`src/rtl/muldiv_ctrl.sv`:
```
`default_nettype none
// +----------------------------------------------------------------------------+
// | muldiv_ctrl : sequencer for shift-add multiply / restoring divide datapath |
// | Rev 1.0                                                                    |
// +----------------------------------------------------------------------------+
module muldiv_ctrl #(
  parameter int N_BITS = 4
) (
  input  logic clk,
  input  logic rst,
  input  logic start,
  input  logic op,
  input  logic c,
  input  logic sub_ok,
  input  logic div_zero,
  output logic ld_multiplier,
  output logic ld_dividend,
  output logic ad,
  output logic su,
  output logic sh,
  output logic busy,
  output logic done,
  output logic err
);

  localparam int CNT_W = $clog2(N_BITS + 2);
  localparam logic [CNT_W-1:0] MUL_LAST = CNT_W'(N_BITS - 1);
  localparam logic [CNT_W-1:0] DIV_LAST = CNT_W'(N_BITS);

  typedef enum logic [3:0] {
    IDLE      = 4'd0,
    LOAD      = 4'd1,
    MUL_TEST  = 4'd2,
    MUL_ADD   = 4'd3,
    MUL_SHIFT = 4'd4,
    DIV_TEST  = 4'd5,
    DIV_SUB   = 4'd6,
    DIV_SHIFT = 4'd7,
    DONE      = 4'd8
  } state_t;

  state_t           state, state_nxt;
  logic [CNT_W-1:0] cnt, cnt_nxt;
  logic             op_q, op_q_nxt;
  logic             err_nxt;

  always_ff @(posedge clk or posedge rst) begin
    if (rst) begin
      state <= IDLE;
      cnt   <= '0;
      op_q  <= 1'b0;
      err   <= 1'b0;
    end else begin
      state <= state_nxt;
      cnt   <= cnt_nxt;
      op_q  <= op_q_nxt;
      err   <= err_nxt;
    end
  end

  always_comb begin
    state_nxt = state;
    cnt_nxt   = cnt;
    op_q_nxt  = op_q;
    err_nxt   = err;
    case (state)
      IDLE: begin
        if (start) begin
          op_q_nxt = op;
          // Divide by zero skips the datapath entirely and reports through err.
          if (op && div_zero) begin
            err_nxt   = 1'b1;
            state_nxt = DONE;
          end else begin
            err_nxt   = 1'b0;
            state_nxt = LOAD;
          end
        end
      end
      LOAD: begin
        cnt_nxt   = '0;
        state_nxt = op_q ? DIV_TEST : MUL_TEST;
      end
      MUL_TEST:  state_nxt = c ? MUL_ADD : MUL_SHIFT;
      MUL_ADD:   state_nxt = MUL_SHIFT;
      MUL_SHIFT: begin
        cnt_nxt   = cnt + 1'b1;
        state_nxt = (cnt == MUL_LAST) ? DONE : MUL_TEST;
      end
      DIV_TEST:  state_nxt = sub_ok ? DIV_SUB : DIV_SHIFT;
      DIV_SUB:   state_nxt = DIV_SHIFT;
      DIV_SHIFT: begin
        cnt_nxt   = cnt + 1'b1;
        state_nxt = (cnt == DIV_LAST) ? DONE : DIV_TEST;
      end
      DONE:      state_nxt = IDLE;
      default:   state_nxt = IDLE;
    endcase
  end

  always_comb begin
    ld_multiplier = (state == LOAD) && !op_q;
    ld_dividend   = (state == LOAD) && op_q;
    ad            = (state == MUL_ADD);
    su            = (state == DIV_SUB);
    sh            = (state == MUL_SHIFT) || (state == DIV_SHIFT);
    busy          = (state != IDLE);
    done          = (state == DONE);
  end

`ifndef SYNTHESIS
  a_c_known: assert property (@(posedge clk) disable iff (rst)
    (state == MUL_TEST) |-> !$isunknown(c));
  a_sub_ok_known: assert property (@(posedge clk) disable iff (rst)
    (state == DIV_TEST) |-> !$isunknown(sub_ok));
`endif

endmodule
`default_nettype wire

```
`config.mk`:
```
export PLATFORM = ihp-sg13g2
export DESIGN_NAME = muldiv_ctrl
export DESIGN_NICKNAME = d
export VERILOG_FILES = /design/src/rtl/muldiv_ctrl.sv
export SDC_FILE = /design/constraint.sdc
export NUM_CORES = 1
export LEC_CHECK = 0
export BUFFER_PORTS_ARGS = -buffer_cell sg13g2_buf_2
export CAP_MARGIN = 0
export CORE_AREA = 18 18 81 84
export CTS_BUF_LIST = sg13g2_buf_16
export CTS_CLUSTER_SIZE = 6
export DETAILED_ROUTE_END_ITERATION = 10
export DIE_AREA = 0 0 99 102
export GPL_ROUTABILITY_DRIVEN = 0
export PLACE_DENSITY_LB_ADDON = 0.3
export SLEW_MARGIN = 20
export SYNTH_ARGS = -nofsm -noshare
export SYNTH_HDL_FRONTEND = slang
export SYNTH_SLANG_ARGS = --single-unit
```
`constraint.sdc`:
```
create_clock -name clk -period 2.7 [get_ports clk]
set_clock_uncertainty 0.2 [all_clocks]
set_input_delay 0.405 -clock clk [delete_from_list [all_inputs] [get_ports clk]]
set_output_delay 0.405 -clock clk [all_outputs]
set_load 0.005 [all_outputs]
```
==> metrics.txt, run 1 <==
outcome=complete, no violations; Placed Area=1370 µm²; Hold Path End=cnt[0]; Worst Max-Slew Pin Slew=0.221 ns; post-synthesis mux area share=0.0278; register-to-register setup slack=1.33 ns; DIE AREA=10100 µm²; H-tree depth=1; I/O Buffers=14; diode count=0; Max Slew Vio Count=0; antenna violations before repair=0; largest net degree at the start of global routing=9; Root Buffer=buf_16; slowest stage delay, CP=0.24 ns; P_leak=161 nW; # IOs=15; syn avg cell area=14.5 µm²; syn_nets=97; Seq/Total Area, Yosys=0.338; Cell Count Post-Placement=106; via count=690; drc violations=0; Final setup violation count=0; insertion delay to the later sink of the worst-skew pair=0.12 ns; Iter 0 DRT Violations=38; cts hold-fix bufs=0; die height=102 µm; Final WS setup=1.13 ns; max-cap violations=0; Via-to-Cell Ratio=6.27; die width=99 µm; Worst Hold Depth=1; Resize count post-CTS=0; Seq cells post-synth=9; crit-path cells=buf_1, nor2b_1, nand2_1, nor2_1, buf_2; post-route design area=1510 µm²; Yosys cell types=29; WL per Instance=23.6 µm; RSZ-0062 raised after global routing=false; antenna-violating nets left=0; area occupied by registers=441 µm²; Crit path buffers/inverters=2; Reg2Reg Depth=6; CP startpoint kind=flip-flop; initial core utilization=0.326; crit path max fanout=7; CP arrival=0.96 ns; pre-CTS WS=1.29 ns; Tcrit/Tclk final=0.580; Std-Cell Rows=17; Data required, critical path=2.10 ns; Pre-antenna DRT Iters=4; Hold Path Origin=state[3]; TritonCTS buffer count=3; hpwl dp=1950 µm; largest family of logic cells by synthesized area=simple AND/OR/NAND/NOR gates; crit-path leading delay family=simple AND/OR/NAND/NOR gates; post-synthesis xor/xnor area fraction=0.0111; Critical Path Slowest Stage Cell=dfrbpq_1; R2R Path End=cnt[1]; Reg clk slew, reported paths=0.02 ns; area growth from synthesis to layout=15.6%; postcts setup bufs=0; worst r2r src=state[1]; CTS tree=built; clk sink count=9; Routed WL=2590 µm; VDD IR max=0.00263 V; Hold Crit Class=flip-flop to flip-flop; Post-Syn Area=1310 µm²; WS Path Type=flip-flop to output pin; first-pass GRT wire length=4330 µm; Nets=118; max-fanout violation count=0; # fillers=277; vias in the first global route=735; Post-Route Setup TNS=0 ns; final hold violations=0; total gr overflow=0; critical path depth=5; post-synthesis simple-gate area fraction=0.351; Pwr Density=562 nW/µm²; Gate Count Post-Synth=90; Tot GR Track Use=0.0394; multi-input logic area=715 µm²; minimum clock period=1.57 ns; FMAX=639 MHz; TAP cells=0; Syn. warnings=1; Slew HR=0.912; clock tree buffer depth=2; core area=4010 µm²; fin cells=110; post-synthesis compound-gate area fraction=0.157; Setup crit end kind=output pin; share of cells above drive strength 1=0.264
## kinds of logic (layout without fill, tap and decap cells)
| family | Yosys count | in the layout |
|---|---|---|
| xor gates and xnor gates | 1 | 1 |
| AOI/OAI and AO/OA | 20 | 20 |
| and+or+nand+nor | 47 | 47 |
| DFF | 9 | 9 |
| buffers and inverters | 11 | 31 |
| muxes | 2 | 2 |
## cell usage after synthesis
library cell | count | share of area
a21oi_1 | 10 | 0.069
nor3_1 | 2 | 0.014
xnor2_1 | 1 | 0.011
a22oi_1 | 3 | 0.025
buf_16 | 1 | 0.035
nor3_2 | 3 | 0.038
and2_1 | 5 | 0.035
buf_4 | 1 | 0.011
dfrbpq_1 | 9 | 0.34
a21o_1 | 2 | 0.019
nand4_1 | 2 | 0.017
nor2b_1 | 8 | 0.056
a221oi_1 | 2 | 0.022
or2_1 | 2 | 0.014
nor4_1 | 2 | 0.017
nor2b_2 | 1 | 0.0097
buf_2 | 1 | 0.0069
nand2b_2 | 3 | 0.033
nor2_2 | 2 | 0.017
o21ai_1 | 3 | 0.021
nand2_2 | 1 | 0.0083
and2_2 | 1 | 0.0083
buf_8 | 2 | 0.036
nand2_1 | 4 | 0.022
inv_2 | 1 | 0.0056
nand3_1 | 2 | 0.014
nor2_1 | 9 | 0.050
mux2_1 | 2 | 0.028
inv_1 | 5 | 0.021
## worst register-to-register path, stage by stage (launching register included)
cell	delay (ns)
dfrbpq_1	0.20
buf_1	0.16
buf_1	0.20
inv_1	0.13
nand2b_2	0.07
a21oi_1	0.08
nor4_1	0.17
## area by class of cell
| class | instances | area share |
|---|---|---|
| clock buffers | 3 | 0.0901 |
| repair buffers | 21 | 0.118 |
| multi-input cells | 70 | 0.474 |
| flip-flops and latches | 9 | 0.292 |
| clock inverters | 1 | 0.00361 |
| inverters | 6 | 0.0228 |
## worst max-delay path by stage
stage                         from           to  slack (ns)
final                     state[2]           su        1.13
after global routing      state[2]           su        1.03
after CTS                 state[2]           su        1.14
after detailed placement  state[2]           su        1.29
after global placement    state[3]  ld_dividend        1.30
after floorplan           state[3]  ld_dividend        1.51
## routing by layer
metal / vias to the layer above / track usage / routed length [µm]
Metal5: - / 0 / 0
Metal3: 18 / 0.0583 / 1100
Metal1: 355 / - / -
Metal4: 0 / 0 / 76
Metal2: 317 / 0.104 / 1420
## stage by stage
stage	util	hold slack, ns	total power (W)
after floorplan	-	0.107	0.000571
after global placement	0.341	0.110	0.000629
after detailed placement	0.341	0.114	0.000632
after CTS	0.376	0.119	0.000848
after global routing	0.376	0.140	0.000904
final	0.376	0.114	0.000848
## cells in the final DEF (no fill, tap or decap), drive strengths merged
| cell type | Yosys | routed |
|---|---|---|
| a21o | 2 | 2 |
| a21oi | 10 | 10 |
| a221oi | 2 | 2 |
| a22oi | 3 | 3 |
| and2 | 6 | 6 |
| buf | 5 | 24 |
| dfrbpq | 9 | 9 |
| inv | 6 | 7 |
| mux2 | 2 | 2 |
| nand2 | 5 | 5 |
| nand2b | 3 | 3 |
| nand3 | 2 | 2 |
| nand4 | 2 | 2 |
| nor2 | 11 | 11 |
| nor2b | 9 | 9 |
| nor3 | 5 | 5 |
| nor4 | 2 | 2 |
| o21ai | 3 | 3 |
| or2 | 2 | 2 |
| xnor2 | 1 | 1 |
## sequential cells by signal, indices dropped and copies added, names as in the netlist
name,count
cnt,3
state,4
err,1
op_q,1
## power breakdown
| part | switching (W) | total, W | internal [W] |
|---|---|---|---|
| logic | 0.000185 | 0.000339 | 0.000153 |
| registers | 0.0000391 | 0.000299 | 0.000260 |
| clock network | 0.0000481 | 0.000211 | 0.000163 |
| total | 0.000272 | 0.000848 | 0.000576 |
Note: power is estimated with default switching activity, not from simulation.
==> run 2, diff against run 1 <==
==> constraint.sdc (replaced) <==
create_clock -name clk -period 1.6 [get_ports clk]
set_clock_uncertainty 0.2 [all_clocks]
set_input_delay 0.24 -clock clk [delete_from_list [all_inputs] [get_ports clk]]
set_output_delay 0.24 -clock clk [all_outputs]
set_load 0.005 [all_outputs]
==> run 2 against run 1 <==
Effect of this change:
- sequential share of layout area unchanged
- final area unchanged
- sequential cell count unchanged
- hold slack better by 0.0081 ns
- critical path depth down 1
- final cell count unchanged
- first-iteration DRC count up 97%
==> metrics.txt, run 2 (synthesized netlist as in run 1, its figures left out) <==
clock tree buffer depth=2; GR Util Metal4=0; total power=0.00143 W; Hold Crit Class=flip-flop to flip-flop; Pwr Density=944 nW/µm²; Final setup violation count=0; crit path max fanout=7; Placed Area=1370 µm²; H-tree depth=1; WS Path Type=flip-flop to output pin; die height=102 µm; Largest regs=state (4), cnt (3); Metal2 usage in global routing=0.108; Data required, critical path=1.16 ns; Routed WL=2490 µm; hpwl dp=2000 µm; die width=99 µm; TritonCTS buffer count=3; # fillers=262; Largest Register=state; VDD IR max=0.0184 V; outcome=complete, no violations; multi-input logic area=715 µm²; initial core utilization=0.326; Post-Route Setup TNS=0 ns; pre-CTS WS=0.345 ns; diode count=0; WL per Instance=22.6 µm; max reg flops=4; R2R Path End=state[3]; P_leak=165 nW; Root Buffer=buf_16; Nets=118; Hold Path End=err; Slew HR=0.925; Setup crit end kind=output pin; postcts setup bufs=0; cts hold-fix bufs=0; Tcrit/Tclk final=0.812; Resize count post-CTS=0; antenna-violating nets left=0; Hold Path Origin=err; grt peak-use layer=Metal2; CTS tree=built; minimum clock period=1.30 ns; most common cell after layout, fill and taps aside=buf_2; post-route design area=1510 µm²; insertion delay to the later sink of the worst-skew pair=0.12 ns; Metal3 Track Usage GR=0.0572; Reg2Reg Depth=6; via count=702; total gr overflow=0; most frequent cells in the layout=buf_2, a21oi_1, nor2_1, dfrbpq_1, nor2b_1; area occupied by registers=441 µm²; vias in the first global route=714; RSZ-0062 raised after global routing=false; largest net degree at the start of global routing=9; CP startpoint kind=flip-flop; CP startpoint=state[1]; # IOs=15; max-fanout violation count=0; first-pass GRT wire length=4280 µm; share of cells above drive strength 1=0.264; core area=4010 µm²; Max Slew Vio Count=0; CP arrival=0.86 ns; Final WS setup=0.300 ns; final hold violations=0; Std-Cell Rows=17; FMAX=769 MHz; Pre-antenna DRT Iters=4; Final Util=0.376; TAP cells=0; register-to-register setup slack=0.32 ns; Reg clk slew, reported paths=0.02 ns; I/O Buffers=14; Worst Max-Slew Pin Slew=0.188 ns; Worst Hold Depth=1; area growth from synthesis to layout=15.6%; Iter 0 DRT Violations=75; Via-to-Cell Ratio=6.38; clk sink count=9; Tot GR Track Use=0.0399; DIE AREA=10100 µm²; max-cap violations=0; worst r2r src=state[0]; drc violations=0; antenna violations before repair=0
[run 2: area by class of cell]
type,count,share of cell area
inverter,6,0.0228
clock buffer,3,0.0901
clock inverter,1,0.00361
timing repair buffer,21,0.118
sequential,9,0.292
multi-input combinational,70,0.474
[run 2: per-stage QoR]
step / hold slack (ns) / cells
5_1_grt: 0.134 / 110
2_1_floorplan: 0.107 / 90
4_1_cts: 0.123 / 110
3_5_place_dp: 0.118 / 106
6_report: 0.122 / 110
3_3_place_gp: 0.115 / 106
[run 2: report_power, final]
group	internal (W)	switching (W)
Clock	0.000274	0.0000827
Combinational	0.000259	0.000300
Sequential	0.000439	0.0000716
[run 2: metal layers]
layer,routed length (µm),vias to the layer above,share of wire
Metal1,-,357,-
Metal2,1400,320,0.56
Metal3,1020,25,0.41
Metal4,72,0,0.029
Metal5,0,-,0
[run 2: how the worst max path moves through the flow]
stage / depth (start not counted) / slack (ns) / to
finish: 4 / 0.30 / ld_dividend
global route: 6 / 0.22 / state[3]
CTS: 4 / 0.30 / ld_dividend
floorplan: 6 / 0.57 / cnt[0]
detailed placement: 6 / 0.34 / state[3]
global placement: 6 / 0.36 / state[3]
[run 2: critical path, stage by stage, from the launching register on]
cell	delay, ns
dfrbpq_1	0.22
buf_1	0.17
nor3_2	0.13
and2_2	0.14
buf_2	0.08
==> run 3, diff against run 2 <==
==> constraint.sdc (replaced) <==
create_clock -name clk -period 1.09 [get_ports clk]
set_clock_uncertainty 0.2 [all_clocks]
set_input_delay 0.1635 -clock clk [delete_from_list [all_inputs] [get_ports clk]]
set_output_delay 0.1635 -clock clk [all_outputs]
set_load 0.005 [all_outputs]
==> run 3 against run 2 <==
Effect of this change:
- the run now ends with setup timing unresolved
- final area increased by 20%
- sequential power up 49%
- clock power is 46% higher
- count of clock-buffer cells in the layout is the same
- wire length is 18% higher
- critical path depth up 1
- sequential share of layout area shrank 4.4 points
- global-route usage hardly changed
- final cell count up 24%
- non-clock buffer count rose by 26
- sequential cell count did not move
- die area unchanged
- largest cell class unchanged
- highest routed layer unchanged
==> metrics.txt, run 3 (synthesized netlist as in run 1, its figures left out) <==
hpwl dp=2010 µm; Largest regs=state (4), cnt (3); minimum clock period=1.11 ns; share of cells above drive strength 1=0.390; Metal4 wire len=110 µm; Std-Cell Rows=17; Data required, critical path=0.89 ns; TAP cells=0; CP arrival=0.91 ns; drc violations=0; Root Buffer=buf_16; WHS=0.0502 ns; FMAX=901 MHz; Comb pwr share=0.477; area occupied by registers=448 µm²; Reg clk slew, reported paths=0.02 ns; multi-input logic area=767 µm²; diode count=0; Clk pwr share=0.212; outcome=finished, violations left; Final Util=0.450; total gr overflow=0; Routed WL=2940 µm; antenna violations before repair=0; # fillers=251; Post-Route Setup TNS=-0.0724 ns; Seq pwr share=0.311; top sig layer=Metal4; WS Path Type=flip-flop to flip-flop; max-fanout violation count=0; slowest stage delay, CP=0.21 ns; Internal=0.00166 W; initial core utilization=0.326; Iter 0 DRT Violations=47; first-pass GRT wire length=4260 µm; sw power=0.000787 W; max-cap violations=0; register-to-register setup slack=-0.02 ns; Worst Max-Slew Pin Slew=0.151 ns; DIE AREA=10100 µm²; insertion delay to the later sink of the worst-skew pair=0.12 ns; CTS tree=built; Critical Path Slowest Stage Cell=dfrbpq_2; RSZ-0062 raised after global routing=true; crit path max fanout=6; via count=784; total power=0.00245 W; Net Sw Frac=0.321; Max Slew Vio Count=0; die height=102 µm; I/O Buffers=14; die width=99 µm; crit-path cells=nor3_2, nor2b_2, buf_2, nand2_2, mux2_1; core area=4010 µm²; Tcrit/Tclk final=1.02; most frequent cells in the layout=buf_1, buf_2, a21oi_1, nor2_1, inv_1; failing checks=setup timing; Slew HR=0.940; antenna-violating nets left=0; # IOs=15; largest net degree at the start of global routing=9; P_leak=149 nW; final hold violations=0; vias in the first global route=724; H-tree depth=1; Largest Register=state; Pwr Density=1360 nW/µm²; Hold Crit Class=input port to flip-flop; Pre-antenna DRT Iters=4; WL per Instance=21.6 µm; area growth from synthesis to layout=38.2%; TritonCTS buffer count=3; VDD IR max=0.00805 V; Nets=144; max reg flops=4; wl on Metal2=1730 µm; Tot GR Track Use=0.0397; Via-to-Cell Ratio=5.76; clock tree buffer depth=2; pre-CTS WS=-0.0581 ns; Final setup violation count=5; CP startpoint kind=flip-flop; Final WS setup=-0.0194 ns; most common cell after layout, fill and taps aside=buf_1; Metal3 WL=1100 µm; Setup crit end kind=flip-flop; clk sink count=9
==> run 3: per-stage QoR <==
step	cells	cell area (µm²)
floorplan	90	1310
global placement	116	1460
detailed placement	116	1460
CTS	130	1710
global route	136	1810
finish	136	1810
==> run 3: power groups by stage <==
| stage | sequential [W] | combinational, W | clock (W) |
|---|---|---|---|
| 2_1_floorplan | 0.000721 | 0.000695 | 0 |
| 3_3_place_gp | 0.000744 | 0.000916 | 0 |
| 3_5_place_dp | 0.000746 | 0.000913 | 0 |
| 4_1_cts | 0.000756 | 0.00104 | 0.000519 |
| 5_1_grt | 0.000773 | 0.00127 | 0.000538 |
| 6_report | 0.000762 | 0.00117 | 0.000520 |
==> run 3: area by class of cell <==
type                            count  share of cell area
Sequential cell                     9               0.248
Clock inverter                      1             0.00302
Inverter                            6              0.0191
Multi-Input combinational cell     70               0.425
Clock buffer                        3              0.0754
Timing Repair Buffer               47               0.229
==> run 3: worst paths after layout <==
path / startpoint / to / cells past startpoint
worst max-delay path: state[1] / err / 5
worst min-delay path: op / op_q / 2
worst max register to register: state[1] / err / 5
worst min register to register: err / err / 1
max in group asynchronous: rst / cnt[1] / 3
min in group asynchronous: rst / op_q / 2
==> run 3: repair_timing <==
action	in CTS	in global routing
hold buffers	0	0
endpoints found under the setup margin	9	15
pin swaps	3	10
gates resized for setup	9	13
setup buffers	10	6
==> run 3: worst max-delay path, delay by kind of cell, from the launching register on <==
kind	cells	cell delay, ns
buffers and inverters	1	0.11
flip-flops	1	0.21
multiplexers	1	0.14
AND/OR/NAND/NOR	3	0.33
==> run 3: metal layers <==
layer / vias up / GRT usage
Metal5: - / 0
Metal4: 0 / 0
Metal3: 24 / 0.0502
Metal2: 353 / 0.116
Metal1: 407 / -
